`config.mk`:
```
export PLATFORM = asap7
export DESIGN_NAME = hatch_sequencer
export DESIGN_NICKNAME = d
export VERILOG_FILES = /design/src/rtl/hatch_sequencer.sv
export SDC_FILE = /design/constraint.sdc
export NUM_CORES = 1
export LEC_CHECK = 0
export BUFFER_PORTS_ARGS = -buffer_cell BUFx2_ASAP7_75t_R
export CORE_MARGIN = 2
export CORE_UTILIZATION = 61
export CORNER = TC
export CTS_BUF_LIST = BUFx4_ASAP7_75t_R
export DETAILED_ROUTE_END_ITERATION = 6
export MAX_ROUTING_LAYER = M5
export PLACE_DENSITY_LB_ADDON = 0.1
export SYNTH_ARGS = -nofsm -noshare
export SYNTH_HDL_FRONTEND = slang
export SYNTH_SLANG_ARGS = --single-unit
```
`constraint.sdc`:
```
# times in ps, capacitances in fF
create_clock -name clk -period 410 [get_ports clk]
set_input_delay 20.5 -clock clk [delete_from_list [all_inputs] [get_ports clk]]
set_output_delay 20.5 -clock clk [all_outputs]
set_load 1 [all_outputs]
```
`src/rtl/hatch_sequencer.sv`:
```
// rtl/hatch_sequencer.sv - egg-hatch display sequencer: timed incubation stages, temperature fault handling
module hatch_sequencer #(
    parameter int NUM_STAGES     = 12,
    parameter int TICK_DIV       = 1000,
    parameter int STAGE_SEC      = 5,
    parameter int TEMP_FAULT_SEC = 3
) (
    input  logic       clk,
    input  logic       rst,
    input  logic       start,
    input  logic       pause,
    input  logic       temp_ok,
    output logic [3:0] num,
    output logic       st,
    output logic       temp_alarm,
    output logic       done,
    output logic [2:0] state
);

    localparam int PW = (TICK_DIV > 1) ? $clog2(TICK_DIV) : 1;
    localparam int SW = (STAGE_SEC > 1) ? $clog2(STAGE_SEC) : 1;
    localparam int BW = (TEMP_FAULT_SEC > 1) ? $clog2(TEMP_FAULT_SEC) : 1;

    localparam logic [PW-1:0] PRESC_MAX = PW'(TICK_DIV - 1);
    localparam logic [SW-1:0] SEC_MAX   = SW'(STAGE_SEC - 1);
    localparam logic [BW-1:0] BAD_MAX   = BW'(TEMP_FAULT_SEC - 1);
    localparam logic [3:0]    NUM_LAST  = 4'(NUM_STAGES - 1);
    localparam logic [3:0]    NUM_PEN   = 4'(NUM_STAGES - 2);

    typedef enum logic [2:0] {
        S_IDLE  = 3'd0,
        S_RUN   = 3'd1,
        S_PAUSE = 3'd2,
        S_DONE  = 3'd3,
        S_FAULT = 3'd4
    } state_t;

    state_t        state_q, state_d;
    logic [PW-1:0] presc_q, presc_d;
    logic [SW-1:0] sec_q, sec_d;
    logic [BW-1:0] bad_q, bad_d;
    logic [3:0]    num_d;
    logic          st_d, alarm_d, done_d;
    logic          tick;

    assign state = state_q;
    assign tick  = (presc_q == PRESC_MAX);

    always_ff @(posedge clk or posedge rst) begin
        if (rst) begin
            state_q    <= S_IDLE;
            presc_q    <= '0;
            sec_q      <= '0;
            bad_q      <= '0;
            num        <= 4'd0;
            st         <= 1'b0;
            temp_alarm <= 1'b0;
            done       <= 1'b0;
        end else begin
            state_q    <= state_d;
            presc_q    <= presc_d;
            sec_q      <= sec_d;
            bad_q      <= bad_d;
            num        <= num_d;
            st         <= st_d;
            temp_alarm <= alarm_d;
            done       <= done_d;
        end
    end

    always_comb begin
        state_d = state_q;
        presc_d = presc_q;
        sec_d   = sec_q;
        bad_d   = bad_q;
        num_d   = num;
        st_d    = st;
        alarm_d = temp_alarm;
        done_d  = done;

        case (state_q)
            S_IDLE: begin
                st_d    = 1'b0;
                num_d   = 4'd0;
                alarm_d = 1'b0;
                done_d  = 1'b0;
                if (start) begin
                    state_d = S_RUN;
                    presc_d = '0;
                    sec_d   = '0;
                    bad_d   = '0;
                    st_d    = 1'b1;
                end
            end
            S_RUN: begin
                st_d    = 1'b1;
                alarm_d = ~temp_ok;
                // A pause on the tick cycle leaves presc at its max so the tick is retaken on resume
                if (pause) begin
                    state_d = S_PAUSE;
                end else begin
                    presc_d = tick ? '0 : presc_q + PW'(1);
                    if (tick) begin
                        if (temp_ok) begin
                            bad_d = '0;
                            if (sec_q == SEC_MAX) begin
                                sec_d = '0;
                                num_d = num + 4'd1;
                                if (num == NUM_PEN) begin
                                    state_d = S_DONE;
                                    done_d  = 1'b1;
                                    alarm_d = 1'b0;
                                end
                            end else begin
                                sec_d = sec_q + SW'(1);
                            end
                        end else if (bad_q == BAD_MAX) begin
                            state_d = S_FAULT;
                            alarm_d = 1'b1;
                        end else begin
                            bad_d = bad_q + BW'(1);
                        end
                    end
                end
            end
            S_PAUSE: begin
                st_d = 1'b1;
                if (pause) state_d = S_RUN;
            end
            S_DONE: begin
                st_d    = 1'b1;
                num_d   = NUM_LAST;
                done_d  = 1'b1;
                alarm_d = 1'b0;
                if (start) begin
                    state_d = S_RUN;
                    presc_d = '0;
                    sec_d   = '0;
                    bad_d   = '0;
                    num_d   = 4'd0;
                    done_d  = 1'b0;
                end
            end
            S_FAULT: begin
                st_d    = 1'b1;
                alarm_d = 1'b1;
                if (start) begin
                    state_d = S_IDLE;
                    presc_d = '0;
                    sec_d   = '0;
                    bad_d   = '0;
                    num_d   = 4'd0;
                    alarm_d = 1'b0;
                    st_d    = 1'b0;
                end
            end
            default: begin
                state_d = S_IDLE;
            end
        endcase
    end

endmodule

```
`asap7_excerpts/config.mk`:
```
# Excerpt of asap7/config.mk
# A value set with ?= is a default, which the design's own settings replace.
export DONT_USE_CELLS          = *x1p*_ASAP7* *xp*_ASAP7*
export DONT_USE_CELLS          += SDF* ICG*
export IO_PLACER_H             ?= M4
export IO_PLACER_V             ?= M5
export PLACE_DENSITY ?= 0.60
export MIN_ROUTING_LAYER       ?= M2
export MIN_CLK_ROUTING_LAYER   ?= M4
export MAX_ROUTING_LAYER       ?= M7
```
`asap7_excerpts/tech.lef`:
```
# Excerpt of asap7/lef/asap7_tech_1x_201209.lef
LAYER M2
  TYPE ROUTING ;
  DIRECTION HORIZONTAL ;
  WIDTH 0.018 ;
  PITCH 0.045 0.036 ;
END M2
LAYER M3
  TYPE ROUTING ;
  DIRECTION VERTICAL ;
  PITCH 0.036 ;
  WIDTH 0.018 ;
END M3
LAYER M4
  TYPE ROUTING ;
  DIRECTION HORIZONTAL ;
  PITCH 0.048 ;
  WIDTH 0.024 ;
END M4
LAYER M5
  TYPE ROUTING ;
  DIRECTION VERTICAL ;
  PITCH 0.048 ;
  WIDTH 0.024 ;
END M5
LAYER M6
  TYPE ROUTING ;
  DIRECTION HORIZONTAL ;
  PITCH 0.064 ;
  WIDTH 0.032 ;
END M6
LAYER M7
  TYPE ROUTING ;
  DIRECTION VERTICAL ;
  PITCH 0.064 ;
  WIDTH 0.032 ;
  TYPE ROUTING ;
  DIRECTION VERTICAL ;
END M7
# Excerpt of asap7/lef/asap7sc7p5t_28_R_1x_220121a.lef
SITE asap7sc7p5t
  CLASS CORE ;
  SIZE 0.054 BY 0.270 ;
END asap7sc7p5t
```
`asap7_excerpts/setRC.tcl`:
```
# Excerpt of asap7/setRC.tcl
# Resistance in kohm and capacitance in fF, per um of wire. Final timing uses extracted values instead.
set_layer_rc -layer M2 -resistance 4.62311E-02 -capacitance 1.84542E-01
set_layer_rc -layer M3 -resistance 3.63251E-02 -capacitance 1.53955E-01
set_layer_rc -layer M4 -resistance 2.03083E-02 -capacitance 1.89434E-01
set_layer_rc -layer M5 -resistance 1.93005E-02 -capacitance 1.71593E-01
set_layer_rc -layer M6 -resistance 1.18619E-02 -capacitance 1.76146E-01
set_layer_rc -layer M7 -resistance 1.25311E-02 -capacitance 1.47030E-01
set_wire_rc -signal -resistance 3.23151E-02 -capacitance 1.73323E-01
set_wire_rc -clock -resistance 5.13971E-02 -capacitance 1.44549E-01
```
`asap7_excerpts/cells.lib`:
```
/* Excerpt of the cell library that the flow read, with its values unchanged. It holds, for a
   selection of cell families, the type with the most instances after synthesis of run 1. It also
   covers part of the worst setup path after synthesis of run 1. Delay tables are given for some
   arcs of that path, cut to the rows and columns near its slews and loads. Of an arc's conditions,
   only those that set its delay on the path are kept. Units and nominal conditions, the same in
   each file, are given once. Everything else is left out. */
/* asap7/lib/NLDM/asap7sc7p5t_AO_RVT_TT_nldm_211120.lib.gz */
library (asap7sc7p5t_AO_RVT_TT_nldm_211120) {
  delay_model : table_lookup;
  capacitive_load_unit (1,ff);
  leakage_power_unit : "1pW";
  time_unit : "1ps";
  voltage_unit : "1V";
  nom_temperature : 25;
  nom_voltage : 0.7;
  operating_conditions (PVT_0P7V_25C) {
    process : 1;
    temperature : 25;
    voltage : 0.7;
  }
  lu_table_template (delay_template_7x7_x1) {
    variable_1 : input_net_transition;
    variable_2 : total_output_net_capacitance;
  }
  cell (AO21x1_ASAP7_75t_R) {
    area : 0.08748;
    leakage_power () {
      value : 121.333;
    }
    pin (Y) {
      direction : output;
      function : "(A1 * A2) + (B)";
      timing () {
        related_pin : "B";
        timing_sense : positive_unate;
        timing_type : combinational;
        when : "(!A1 * A2)";
        cell_fall (delay_template_7x7_x1) {
          index_1 ("10, 20, 40");
          index_2 ("0.72, 1.44");
          values ( \
            "22.0584, 25.1099", \
            "24.6174, 27.6486", \
            "28.9417, 32.0751" \
          );
        }
      }
    }
    pin (A1) {
      direction : input;
      capacitance : 0.556025;
      rise_capacitance : 0.556025;
      fall_capacitance : 0.547479;
    }
    pin (A2) {
      direction : input;
      capacitance : 0.57002;
      rise_capacitance : 0.57002;
      fall_capacitance : 0.56961;
    }
    pin (B) {
      direction : input;
      capacitance : 0.570737;
      rise_capacitance : 0.56451;
      fall_capacitance : 0.570737;
    }
  }
}
/* asap7/lib/NLDM/asap7sc7p5t_INVBUF_RVT_TT_nldm_220122.lib.gz */
library (asap7sc7p5t_INVBUF_RVT_TT_nldm_211120) {
  lu_table_template (delay_template_7x7_x1) {
    variable_1 : input_net_transition;
    variable_2 : total_output_net_capacitance;
  }
  cell (BUFx6f_ASAP7_75t_R) {
    area : 0.1458;
    pin (Y) {
      direction : output;
      function : "A";
      timing () {
        related_pin : "A";
        timing_sense : positive_unate;
        timing_type : combinational;
        cell_fall (delay_template_7x7_x1) {
          index_1 ("5, 10, 20");
          index_2 ("5.76, 11.52");
          values ( \
            "18.1043, 21.8641", \
            "19.9362, 23.7036", \
            "23.4789, 27.2467" \
          );
        }
      }
    }
    pin (A) {
      direction : input;
      capacitance : 1.20287;
      rise_capacitance : 1.20169;
      fall_capacitance : 1.20287;
    }
  }
  cell (INVx1_ASAP7_75t_R) {
    area : 0.04374;
    leakage_power () {
      value : 51.1588;
    }
    pin (Y) {
      direction : output;
      function : "!A";
    }
    pin (A) {
      direction : input;
      capacitance : 0.619928;
      rise_capacitance : 0.619928;
      fall_capacitance : 0.619647;
    }
  }
}
/* asap7/lib/NLDM/asap7sc7p5t_OA_RVT_TT_nldm_211120.lib.gz */
library (asap7sc7p5t_OA_RVT_TT_nldm_211120) {
  lu_table_template (delay_template_7x7_x1) {
    variable_1 : input_net_transition;
    variable_2 : total_output_net_capacitance;
  }
  cell (OAI21x1_ASAP7_75t_R) {
    area : 0.11664;
    pin (Y) {
      direction : output;
      function : "(!A1 * !A2) + (!B)";
      timing () {
        related_pin : "B";
        timing_sense : negative_unate;
        timing_type : combinational;
        when : "(!A1 * A2)";
        cell_rise (delay_template_7x7_x1) {
          index_1 ("10, 20, 40");
          index_2 ("0.72, 1.44");
          values ( \
            "7.60253, 9.22537", \
            "10.0604, 12.2765", \
            "13.3827, 16.5399" \
          );
        }
      }
    }
    pin (A1) {
      direction : input;
      capacitance : 1.1124;
      rise_capacitance : 1.1124;
      fall_capacitance : 1.09705;
    }
    pin (A2) {
      direction : input;
      capacitance : 0.952497;
      rise_capacitance : 0.952497;
      fall_capacitance : 0.952422;
    }
    pin (B) {
      direction : input;
      capacitance : 1.25069;
      rise_capacitance : 1.24855;
      fall_capacitance : 1.25069;
    }
  }
}
/* asap7/lib/NLDM/asap7sc7p5t_SEQ_RVT_TT_nldm_220123.lib */
library (asap7sc7p5t_SEQ_RVT_TT_nldm_220123) {
  lu_table_template (delay_template_7x7) {
    variable_1 : input_net_transition;
    variable_2 : total_output_net_capacitance;
  }
  cell (DFFASRHQNx1_ASAP7_75t_R) {
    area : 0.37908;
    leakage_power () {
      value : 288.555;
    }
    pin (QN) {
      direction : output;
      function : "IQN";
      timing () {
        related_pin : "CLK";
        timing_sense : non_unate;
        timing_type : rising_edge;
        cell_fall (delay_template_7x7) {
          index_1 ("5, 10, 20");
          index_2 ("2.88, 5.76");
          values ( \
            "67.2161, 80.6453", \
            "68.9454, 82.3745", \
            "72.3062, 85.7377" \
          );
        }
      }
    }
    pin (CLK) {
      direction : input;
      capacitance : 0.462899;
      rise_capacitance : 0.462899;
      fall_capacitance : 0.461096;
    }
    pin (D) {
      direction : input;
      capacitance : 0.561679;
      rise_capacitance : 0.561679;
      fall_capacitance : 0.558755;
    }
    pin (RESETN) {
      direction : input;
      capacitance : 0.73979;
      rise_capacitance : 0.73979;
      fall_capacitance : 0.737324;
    }
    pin (SETN) {
      direction : input;
      capacitance : 1.07945;
      rise_capacitance : 1.07724;
      fall_capacitance : 1.07945;
    }
    ff (IQN,IQNN) {
      clear : "!SETN";
      clocked_on : "CLK";
      next_state : "!D";
      preset : "!RESETN";
    }
  }
}
/* asap7/lib/NLDM/asap7sc7p5t_SIMPLE_RVT_TT_nldm_211120.lib.gz */
library (asap7sc7p5t_SIMPLE_RVT_TT_nldm_211120) {
  lu_table_template (delay_template_7x7_x1) {
    variable_1 : input_net_transition;
    variable_2 : total_output_net_capacitance;
  }
  cell (AND2x4_ASAP7_75t_R) {
    area : 0.1458;
    pin (Y) {
      direction : output;
      function : "(A * B)";
      timing () {
        related_pin : "B";
        timing_sense : positive_unate;
        timing_type : combinational;
        cell_fall (delay_template_7x7_x1) {
          index_1 ("20, 40");
          index_2 ("2.88, 5.76");
          values ( \
            "23.5853, 26.6441", \
            "29.9107, 33.0329" \
          );
        }
      }
    }
    pin (A) {
      direction : input;
      capacitance : 1.02282;
      rise_capacitance : 1.02282;
      fall_capacitance : 1.00014;
    }
    pin (B) {
      direction : input;
      capacitance : 0.986417;
      rise_capacitance : 0.98545;
      fall_capacitance : 0.986417;
    }
  }
  cell (NAND2x1_ASAP7_75t_R) {
    area : 0.08748;
    leakage_power () {
      value : 91.2355;
    }
    pin (Y) {
      direction : output;
      function : "(!A) + (!B)";
    }
    pin (A) {
      direction : input;
      capacitance : 0.990183;
      rise_capacitance : 0.990183;
      fall_capacitance : 0.953971;
    }
    pin (B) {
      direction : input;
      capacitance : 0.990331;
      rise_capacitance : 0.988843;
      fall_capacitance : 0.990331;
    }
  }
  cell (OR3x2_ASAP7_75t_R) {
    area : 0.10206;
    pin (Y) {
      direction : output;
      function : "(A) + (B) + (C)";
      timing () {
        related_pin : "A";
        timing_sense : positive_unate;
        timing_type : combinational;
        cell_fall (delay_template_7x7_x1) {
          index_1 ("40, 80");
          index_2 ("2.88, 5.76, 11.52");
          values ( \
            "46.6006, 53.2146, 64.2504", \
            "56.7362, 63.5344, 74.794" \
          );
        }
      }
    }
    pin (A) {
      direction : input;
      capacitance : 0.59146;
      rise_capacitance : 0.59146;
      fall_capacitance : 0.590717;
    }
    pin (B) {
      direction : input;
      capacitance : 0.551112;
      rise_capacitance : 0.539741;
      fall_capacitance : 0.551112;
    }
    pin (C) {
      direction : input;
      capacitance : 0.58047;
      rise_capacitance : 0.568895;
      fall_capacitance : 0.58047;
    }
  }
  cell (OR4x1_ASAP7_75t_R) {
    area : 0.10206;
    pin (Y) {
      direction : output;
      function : "(A) + (B) + (C) + (D)";
      timing () {
        related_pin : "D";
        timing_sense : positive_unate;
        timing_type : combinational;
        cell_fall (delay_template_7x7_x1) {
          index_1 ("20, 40");
          index_2 ("0.72, 1.44, 2.88, 5.76");
          values ( \
            "39.549, 43.6281, 50.2253, 61.2706", \
            "42.9612, 47.0284, 53.5922, 64.6341" \
          );
        }
      }
    }
    pin (A) {
      direction : input;
      capacitance : 0.596175;
      rise_capacitance : 0.596175;
      fall_capacitance : 0.592498;
    }
    pin (B) {
      direction : input;
      capacitance : 0.551855;
      rise_capacitance : 0.541074;
      fall_capacitance : 0.551855;
    }
    pin (C) {
      direction : input;
      capacitance : 0.547777;
      rise_capacitance : 0.537029;
      fall_capacitance : 0.547777;
    }
    pin (D) {
      direction : input;
      capacitance : 0.567232;
      rise_capacitance : 0.554792;
      fall_capacitance : 0.567232;
    }
  }
}
```
---- Use of the excerpt's cells after synthesis of run 1 ----
cells by type
  cell type         count  area of all instances (µm²)
  DFFASRHQNx1       25     9.477
  INVx1             25     1.094
  AO21x1            20     1.750
  NAND2x1           12     1.050
  OAI21x1           7      0.816
  OR4x1             6      0.612
  AND2x4            1      0.146
  BUFx6f            1      0.146
  OR3x2             1      0.102
  other types (22)  85     8.821
  all cells         183    24.013

---- Worst setup path after synthesis of run 1, arc by arc ----
No wires, ideal clock.
start of the path
  kind .................................... flip-flop to flip-flop
  launch clock arrival .................... 0.0 ps
arcs
  cell type    pins       transitions   slew at the input (ps)  fanout  output load (fF)  arc delay (ps)
  DFFASRHQNx1  CLK to QN  rise to fall  0.0                     6       4.45              72.8
  OR3x2        A to Y     fall to fall  48.1                    5       3.24              49.5
  OR4x1        D to Y     fall to fall  21.3                    2       1.53              44.3
  AND2x4       B to Y     fall to fall  20.1                    4       3.08              23.8
  AO21x1       B to Y     fall to fall  10.3                    1       1.20              24.2
  BUFx6f       A to Y     fall to fall  13.3                    9       5.99              21.3
  OR5x1        E to Y     fall to fall  11.5                    1       1.25              50.2
  OAI21x1      B to Y     fall to rise  20.3                    1       0.56              9.6
end of the path
  data arrival time ....................... 295.6 ps
  data required time ...................... 381.5 ps
  slack ................................... 85.9 ps

==> metrics.md, run 1 <==
| Metric | Value |
|---|---|
| Post-CTS sizing | `0` |
| Fin crit share | `82.2%` |
| Pre-antenna DRT Iters | `3` |
| Starting density of the core | `65.1%` |
| DP Area | `27.1 um2` |
| Total die area | `about 110 um2` |
| Synth Instances | `about 180` |
| Worst Path Buf+Inv | `0` |
| Clock Pin Slew Worst Setup and Hold Paths | `28 ps` |
| Hold WC Path Type | `input port to asynchronous set/reset pin` |
| FF+latch count, synth | `25` |
| Max-cap violation count | `0` |
| CP top delay family | `simple AND/OR/NAND/NOR gates` |
| Power per cell area | `roughly 14000 mW/mm2` |
| Maximum clock insertion buffer count | `2` |
| Setup slack at placement | `approximately 71 ps` |
| Register area | `9.48 um2` |
| Post-CTS Setup Bufs | `0` |
| Largest net degree at the start of global routing | `26` |
| Non-filler cells, final | `267` |
| Top post-synthesis cells by area | `DFFASRHQNx1 (39%), AO21x1 (7.3%), OA21x2 (4.7%)` |
| Core region area | `36.9 um2` |
| Number of filler cells placed in the layout | `approximately 190` |
| Root Buffer | `BUFx4` |
| Synth warnings | `1` |
| Pins Over Slew Limit | `0` |
| Critical Path Max Stage Delay | `~84 ps` |
| Final setup margin | `~73 ps` |
| Slew @ Worst Pin | `214 ps` |
| Crit path max fanout | `9` |
| First-pass GRT wire length | `773 um` |
| CTS Sinks | `25` |
| GP Congestion | `0.529` |
| Final TNS setup | `0 ps` |
| Post-synth top area share | `39.5%` |
| Peak supply drop | `3.59 mV` |
| Kind of critical path | `register to register` |
| Number of antenna diodes | `0` |
| Crit path max-delay cell type | `DFFASRHQNx1` |
| Slew HR | `33.2%` |
| Minimum clock period | `337 ps` |
| Grt ovf | `0` |
| Area growth syn-to-layout | `14.8%` |
| Critical Path AT | `376 ps` |
| Worst EP required | `around 450 ps` |
| Leak pwr | `18.2 nW` |
| Placed cell count | `approximately 260` |
| Synth cell types | `31` |
| Final setup violation count | `0` |
| Cts bufs inserted | `3` |
| CTS tree | `done` |
| RSZ-0062 raised after global routing | `no` |
| Synth area leader | `DFFASRHQNx1` |
| Critical path endpoint category | `register` |
| Ports | `15` |
| Startpoint types | `register` |
| DRC violations left | `0` |
| Number of global-route vias before repair | `approximately 1700` |
| Multi-input gate area | `12.9 um2` |
| Cell area after synthesis | `24.0 um2` |
| Worst Skew | `just under 4 ps` |
| Post-DR wirelength/cell | `approximately 1.7 um` |
| Post-synthesis sequential area ratio | `39.5%` |
| Hold slack | `14.0 ps` |
| Finished Cell Area | `27.6 um2` |
| Chip width | `10.3 um` |
| Crit-path cells | `OR3x2 -> OR4x1 -> AND2x4 -> AO21x1 -> OR5x1 -> OAI21x1` |
| Final wirelength | `452 um` |
| Global Route Usage Sum | `6.99%` |
| Vias per std cell | `6.90` |
| Remaining antenna violation count after routing | `0` |
| Outcome | `completed` |
| Share of layout cells above drive strength 1 | `25.6%` |
| Mean Syn Cell Area | `0.131 um2` |
| Via count | `1841` |
| I/O Buffers | `14` |
| F_max | `2.97 GHz` |
| Final hold violation count | `0` |
| 1st-iter DRT viols | `81` |
| Detail Placement HPWL | `approximately 360 um` |
| Die H | `10.3 um` |
| H-Tree Level Count | `1` |
| Nets | `229` |
| Worst-Skew Late Latency | `about 55 ps` |
| Cell Rows | `22` |
-- power breakdown --
group / switching [W] / total [W] / internal [W]
Combinational: 0.000128 / 0.000236 / 0.000108
Sequential: 0.0000297 / 0.000118 / 0.0000886
Clock: 0.0000232 / 0.0000377 / 0.0000146
Total: 0.000181 / 0.000392 / 0.000212
-- sequential cells by signal, indices dropped and copies added, names as in the netlist --
register / count
presc_q: 10
num: 4
sec_q: 3
state: 3
bad_q: 2
done: 1
st: 1
temp_alarm: 1
-- stage by stage --
stage          power, W  util, %
5_1_grt        0.000410     74.7
3_5_place_dp   0.000356     73.4
4_1_cts        0.000393     74.7
2_1_floorplan  0.000323        -
6_report       0.000392     74.7
3_3_place_gp   0.000352     73.4
-- cell type report --
type                    instances  share of cell area [%]
well taps                      44                    4.66
flip-flops and latches         25                    34.4
tie cells                      25                    3.97
multi-input cells             125                    46.7
inverters                      28                    4.60
repair buffers                 16                    4.29
clock inverters                 1                   0.317
clock buffers                   3                    1.11
-- synthesized netlist by cell type --
master,instances
AND2x4,1
OAI21x1,7
AND5x1,1
AO22x2,1
AOI221x1,1
AO21x1,20
AOI21x1,7
OR3x2,1
OA211x2,2
BUFx2,3
AOI211x1,5
AO32x1,3
INVx1,25
OR5x1,3
INVx2,3
DFFASRHQNx1,25
OAI22x1,1
AND3x1,6
AND4x1,3
AND2x2,9
OA21x2,11
AO21x2,1
NOR2x1,9
AO33x2,1
BUFx6f,1
NAND2x1,12
OR3x1,7
AO211x2,1
OR2x2,6
TIEHIx1,1
OR4x1,6
-- final timing paths --
kind / start / to / slack, ps / cells after the start
setup / recovery: presc_q[0]$_DFFE_PP0P_ / bad_q[1]$_DFFE_PP0P_ / 73 / 6
hold / removal: rst / presc_q[4]$_DFFE_PP0P_ / 14 / 2
setup reg to reg: presc_q[0]$_DFFE_PP0P_ / bad_q[1]$_DFFE_PP0P_ / 73 / 6
hold reg to reg: num[3]$_DFFE_PP0P_ / num[3]$_DFFE_PP0P_ / 55 / 1
max in group asynchronous: rst / num[2]$_DFFE_PP0P_ / 359 / 2
min in group clk: temp_ok / bad_q[1]$_DFFE_PP0P_ / 14 / 4
-- cells in the final DEF, fill, tap and decap left out, types with 2 or more instances in the layout --
cell / n
NAND2x1: 12
NOR2x1: 9
OR3x1: 7
TIEHIx1: 25
BUFx2: 15
OA21x2: 11
DFFASRHQNx1: 25
AO21x1: 20
AOI21x1: 7
OA211x2: 2
AO32x1: 3
OAI21x1: 7
INVx1: 25
BUFx4: 3
OR4x1: 6
AND2x2: 9
OR5x1: 3
AND3x1: 6
AOI211x1: 5
AND4x1: 3
OR2x2: 6
INVx2: 3
-- kinds of logic (layout without fill, tap and decap cells) --
logic type,after synthesis,after routing,synth area share [%]
AND/OR/NAND/NOR,64,64,24.7
buffers and inverters,32,48,6.80
flip-flops,25,25,39.5
AO/OA/AOI/OAI,61,61,28.9
other,1,25,0.182
-- timing repair --
action | in CTS | in global routing
hold buffers | 1 | 0
endpoints found under the hold margin | 1 | 0
endpoints found under the setup margin | 0 | 0
-- worst register-to-register path: stages (launching register included) --
cell and delay (ps):
DFFASRHQNx1 84, OR3x2 53, OR4x1 46, AND2x4 25, AO21x1 44, OR5x1 58, OAI21x1 11
-- routing by layer --
layer  wire [um]  share of wire (%)  up-vias  track usage (%)
M1             -                  -      696                -
M2           160                 35      992             12.1
M3           234                 52      141             10.9
M4            47                 10       12             1.26
M5            10                2.2        0             1.72
M6             0                  0        0                -
M7             0                  0        -                -
(Power assumes the default switching activity.)
==> inputs of run 2 (changes only) <==
Clock period 410 ps to 320 ps, I/O delays scaled along.
==> run 2 against run 1 <==
- register-to-register slack worse by 66 ps
- wire length is 8.0% higher
- non-clock buffer count rose by 14
- critical endpoint unchanged
- largest power group unchanged
- highest routed layer unchanged
==> metrics.md, run 2 (same netlist as run 1, synthesis figures left out) <==
| Metric | Value |
|---|---|
| CTS Sinks | `25 (unchanged)` |
| Final setup violation count | `0 (unchanged)` |
| Ports | `15 (unchanged)` |
| Maximum clock insertion buffer count | `2 (unchanged)` |
| RSZ-0062 raised after global routing | `no` |
| Fin crit share | `97.9% (+16 points)` |
| Kind of critical path | `register to register` |
| Number of global-route vias before repair | `1732 (+3.5%)` |
| Slew @ Worst Pin | `212 ps (-1.62 ps)` |
| Share of layout cells above drive strength 1 | `30.0% (+4.4 points)` |
| Detail Placement HPWL | `391 um (+7.3%)` |
| DRC violations left | `0 (unchanged)` |
| Post-CTS sizing | `0 (unchanged)` |
| Nets | `243 (+6.1%)` |
| Top reg by flops | `presc_q` |
| Hold WC Path Type | `input port to asynchronous set/reset pin` |
| Final hold violation count | `0 (unchanged)` |
| Via count | `1931 (+4.9%)` |
| Global Route Usage Sum | `7.30% (+0.30 points)` |
| Area growth syn-to-layout | `19.9%` |
| First-pass GRT wire length | `805 um (+4.1%)` |
| Critical path endpoint category | `register` |
| Worst EP required | `358 ps (-92 ps)` |
| Vias per std cell | `6.87 (-0.34%)` |
| H-Tree Level Count | `1 (unchanged)` |
| Slew HR | `33.7% (+0.51 points)` |
| Cell Rows | `22 (unchanged)` |
| Most frequent CP cell | `OR4x1` |
| Remaining antenna violation count after routing | `0 (unchanged)` |
| Largest regs | `presc_q (10), num (4)` |
| Starting density of the core | `65.1% (unchanged)` |
| GP Congestion | `0.569 (+7.5%)` |
| Final wirelength | `488 um (+8.0%)` |
| M3 routed WL | `249 um (+6.4%)` |
| CTS tree | `done` |
| I/O Buffers | `14 (unchanged)` |
| Chip width | `10.3 um (unchanged)` |
| Startpoint types | `register` |
| Peak supply drop | `5.22 mV (+45%)` |
| Power per cell area | `18500 mW/mm2 (+30%)` |
| 1st-iter DRT viols | `52 (-36%)` |
| Critical Path Max Stage Delay | `65 ps (-19 ps)` |
| Leak pwr | `20.4 nW (+12%)` |
| Clock Pin Slew Worst Setup and Hold Paths | `26 ps (-3 ps)` |
| F_max | `3.19 GHz (+7.6%)` |
| Crit-path cells | `OR4x1 -> OR4x1 -> AND2x4 -> AO21x1 -> OR5x1 -> OAI21x1` |
| Core region area | `36.9 um2 (unchanged)` |
| Cts bufs inserted | `3 (unchanged)` |
| Routed wl M4 | `51 um (+8.5%)` |
| Critical Path AT | `351 ps (-25 ps)` |
| Pre-antenna DRT Iters | `3 (unchanged)` |
| Worst Path Buf+Inv | `0 (unchanged)` |
| Largest net degree at the start of global routing | `26 (unchanged)` |
| Final core occ | `78.1% (+3.4 points)` |
| Outcome | `completed` |
| Grt ovf | `0 (unchanged)` |
| Crit path max-delay cell type | `DFFASRHQNx1` |
| Worst Skew | `2.85 ps (-0.994 ps)` |
| M2 Routed Length | `175 um (+9.4%)` |
| Post-DR wirelength/cell | `1.74 um (+2.6%)` |
| CP top delay family | `simple AND/OR/NAND/NOR gates` |
| Crit path max fanout | `9 (unchanged)` |
| Die H | `10.3 um (unchanged)` |
| Pins Over Slew Limit | `0 (unchanged)` |
| Number of flip-flops in the largest register | `10 (unchanged)` |
| Most frequent cells in the layout | `INVx1 (25), DFFASRHQNx1 (25), TIEHIx1 (25)` |
| Number of antenna diodes | `0 (unchanged)` |
| Root Buffer | `BUFx4` |
| Minimum clock period | `313 ps (-23.8 ps)` |
| Worst-Skew Late Latency | `54 ps (-2 ps)` |
| Final TNS setup | `0 ps (unchanged)` |
| Max-cap violation count | `0 (unchanged)` |
| Total die area | `106 um2 (unchanged)` |
run 2: cell count changes in the layout (fill, tap and decap cells not counted), sizes merged:
| cell | previous run | this run |
|---|---|---|
| INV | 29 | 28 |
| BUF | 19 | 34 |
run 2: area by class of cell:
cell class              instances  area [um2]
fillers                       177        8.09
tie cells                      25        1.09
clock buffers                   4       0.408
well taps                      44        1.28
repair buffers                 30        2.41
multi-input cells             125        12.9
flip-flops and latches         25        9.48
inverters                      28        1.27
run 2: worst paths after layout:
kind	depth (start not counted)	start	end	slack, ps
hold / removal	2	rst	done$_DFFE_PP0P_	12
min in group clk	4	start	st$_DFFE_PP0P_	12
setup / recovery	6	presc_q[6]$_DFFE_PP0P_	bad_q[1]$_DFFE_PP0P_	7
max in group asynchronous	2	rst	sec_q[2]$_DFFE_PP0P_	274
hold reg to reg	1	num[3]$_DFFE_PP0P_	num[3]$_DFFE_PP0P_	55
setup reg to reg	6	presc_q[6]$_DFFE_PP0P_	bad_q[1]$_DFFE_PP0P_	7
run 2: worst register-to-register path, stage by stage (launching register included):
cell	delay (ps)
DFFASRHQNx1	65
OR4x1	47
OR4x1	46
AND2x4	25
AO21x1	45
OR5x1	58
OAI21x1	11
run 2: per-layer routing:
layer / vias up / part of all wire, % / track usage (%)
M3: 137 / 51 / 11.6
M4: 16 / 10 / 1.34
M7: - / 0 / -
M2: 1054 / 36 / 12.7
M6: 0 / 0 / -
M5: 0 / 2.0 / 1.41
M1: 724 / - / -
run 2: what timing repair did:
action	in CTS	in global routing
endpoints found under the hold margin	1	0
setup buffers	0	0
hold buffers	1	0
run 2: per-stage QoR:
stage | area [um2] | setup slack (ps) | hold slack, ps | power, W | instances
final | 28.8 | 6.87 | 12.2 | 0.000532 | 281
after global routing | 28.8 | 0.598 | 12.1 | 0.000553 | 281
after CTS | 28.8 | 7.99 | 11.5 | 0.000530 | 281
after detailed placement | 28.3 | 4.94 | 56.7 | 0.000481 | 276
after global placement | 28.3 | 9.32 | 56.5 | 0.000476 | 276
after floorplan | 25.1 | 0.0703 | 31.4 | 0.000413 | 207
run 2: where the power goes:
part	switching, W	leakage, nW	internal [W]
sequential	0.0000283	3.84	0.000114
combinational	0.000182	16.1	0.000159
clock	0.0000269	0.477	0.0000226
==> inputs of run 3 (changes only) <==
Settings changed: CELL_PAD_IN_SITES_DETAIL_PLACEMENT set to 0, CELL_PAD_IN_SITES_GLOBAL_PLACEMENT set to 1, CORE_UTILIZATION 61 to 49, CTS_CLUSTER_SIZE set to 25.
==> run 3 against run 2 <==
- non-clock buffer count shrank 4
- wire length decreased by 4.7%
- first-iteration DRC count shrank 38%
- clock-buffer cell count did not move
- sequential cell count unchanged
- global-route usage shrank 1.1 points
- utilization fell by 17 points
- sequential power rose by 4%
- critical path type unchanged
- highest routed layer unchanged
==> metrics.md, run 3 (same netlist as run 1, synthesis figures left out) <==
| Metric | Value |
|---|---|
| Pre-antenna DRT Iters | `2 (-1)` |
| Minimum clock period | `307 ps (-6.17 ps)` |
| Critical path endpoint category | `register` |
| Number of filler cells placed in the layout | `259 (+46%)` |
| Worst Skew | `4.27 ps (+1.41 ps)` |
| Top reg by flops | `presc_q` |
| H-Tree Level Count | `1 (unchanged)` |
| M2 Routed Length | `201 um (+15%)` |
| CTS tree | `done` |
| Critical Path Source | `presc_q[8]$_DFFE_PP0P_` |
| Clock Pin Slew Worst Setup and Hold Paths | `27 ps (about the same)` |
| Starting density of the core | `51.5% (-14 points)` |
| Final hold violation count | `0 (unchanged)` |
| Final TNS setup | `0 ps (unchanged)` |
| Register area | `9.48 um2 (unchanged)` |
| Non-filler cells, final | `283 (+0.71%)` |
| Largest regs | `presc_q (10), num (4)` |
| Placed cell count | `278 (+0.72%)` |
| Cell Rows | `25 (+14%)` |
| Post-DR wirelength/cell | `1.64 um (-5.4%)` |
| Setup slack at placement | `7.92 ps (+2.98 ps)` |
| Number of global-route vias before repair | `1677 (-3.2%)` |
| Pins Over Slew Limit | `0 (unchanged)` |
| Leak pwr | `19.8 nW (-3.0%)` |
| Crit path max fanout | `7 (-2)` |
| Power per cell area | `18200 mW/mm2 (-1.6%)` |
| Total die area | `121 um2 (+15%)` |
| Routed wl M4 | `36 um (-29%)` |
| Via count | `1780 (-7.8%)` |
| Final setup violation count | `0 (unchanged)` |
| Area growth syn-to-layout | `19.2%` |
| Number of antenna diodes | `0 (unchanged)` |
| RSZ-0062 raised after global routing | `no` |
| Global Route Usage Sum | `6.15% (-1.1 points)` |
| Final wirelength | `465 um (-4.7%)` |
| Outcome | `completed` |
| Kind of critical path | `register to register` |
| First-pass GRT wire length | `777 um (-3.5%)` |
| Critical Path AT | `344 ps (-7 ps)` |
| M3 routed WL | `220 um (-12%)` |
| Chip width | `11 um (+7.1%)` |
| CTS Sinks | `25 (unchanged)` |
| 1st-iter DRT viols | `32 (-38%)` |
| Cts bufs inserted | `3 (unchanged)` |
| Maximum clock insertion buffer count | `2 (unchanged)` |
| I/O Buffers | `14 (unchanged)` |
| Nets | `239 (-1.6%)` |
| Root Buffer | `BUFx4` |
| Hold WC Path Type | `input port to asynchronous set/reset pin` |
| Core region area | `46.7 um2 (+26%)` |
| Post-CTS sizing | `0 (unchanged)` |
| Number of flip-flops in the largest register | `10 (unchanged)` |
| Overall Power | `0.000520 W (-2.2%)` |
| Fin crit share | `95.9% (-1.9 points)` |
| Multi-input gate area | `12.9 um2 (unchanged)` |
| Max-cap violation count | `0 (unchanged)` |
| Worst EP required | `357 ps (about the same)` |
| Largest net degree at the start of global routing | `26 (unchanged)` |
| Peak supply drop | `4.08 mV (-22%)` |
| R2R depth | `6 (unchanged)` |
| Share of layout cells above drive strength 1 | `28.8% (-1.2 points)` |
| Final setup margin | `13.0 ps (+6.17 ps)` |
| Startpoint types | `register` |
| Most frequent cells in the layout | `INVx1 (25), DFFASRHQNx1 (25), TIEHIx1 (25)` |
| Vias per std cell | `6.29 (-8.5%)` |
| R2R Setup Slk | `13 ps (+6 ps)` |
| Slew HR | `34.7% (+0.96 points)` |
| Remaining antenna violation count after routing | `0 (unchanged)` |
| Detail Placement HPWL | `378 um (-3.4%)` |
| Grt ovf | `0 (unchanged)` |
| Slew @ Worst Pin | `209 ps (-3.06 ps)` |
| Ports | `15 (unchanged)` |
| Worst-Skew Late Latency | `55 ps (about the same)` |
| F_max | `3.26 GHz (+2.0%)` |
| Worst r2r src | `presc_q[8]$_DFFE_PP0P_` |
| DRC violations left | `0 (unchanged)` |
| Die H | `11 um (+7.1%)` |
| GP Congestion | `0.612 (+7.6%)` |
[run 3: changes by cell type in the layout (fill, tap and decap cells not counted), sizes merged]
cell  before  now
BUF       34   30
[run 3: worst paths after layout]
check	to
max in group asynchronous	sec_q[2]$_DFFE_PP0P_
min in group clk	st$_DFFE_PP0P_
worst min register to register	num[3]$_DFFE_PP0P_
worst max-delay path	num[2]$_DFFE_PP0P_
worst min-delay path	presc_q[4]$_DFFE_PP0P_
worst max register to register	num[2]$_DFFE_PP0P_
[run 3: metal layers]
metal	track usage, %	part of all wire, %	vias to the layer above
M1	-	-	716
M2	11.9	43	974
M3	9.05	47	80
M4	1.05	7.7	10
M5	0.809	1.1	0
M6	-	0	0
M7	-	0	-
[run 3: layout make-up]
| cell class | instances | share of cell area, % |
|---|---|---|
| Clock buffer | 4 | 1.43 |
| Inverter | 28 | 4.43 |
| Multi-Input combinational cell | 125 | 44.9 |
| Sequential cell | 25 | 33.1 |
| Tap cell | 50 | 5.09 |
| Tie cell | 25 | 3.82 |
| Timing Repair Buffer | 26 | 7.18 |
[run 3: metrics by stage]
stage / area [um2] / hold WS [ps] / utilization, %
after floorplan: 25.1 / 31.4 / -
after global placement: 28.1 / 56.4 / 60.3
after detailed placement: 28.1 / 56.9 / 60.3
after CTS: 28.6 / 11.5 / 61.3
after global routing: 28.6 / 13.0 / 61.3
final: 28.6 / 11.0 / 61.3
[run 3: repair_timing]
item,in CTS,in global routing
setup buffers,0,0
hold buffers,1,0
endpoints found under the hold margin,1,0
[run 3: where the power goes]
group	switching (W)	total, W	internal (W)	leakage (nW)
clock network	0.0000268	0.0000495	0.0000226	0.477
logic	0.000169	0.000323	0.000154	15.5
registers	0.0000345	0.000148	0.000114	3.84
[run 3: worst max-delay path: stages, from the launching register on]
cell         delay, ps
DFFASRHQNx1         67
OR4x1               48
OR4x1               39
OR5x1               47
AO21x2              36
OR4x1               44
OAI21x1              9
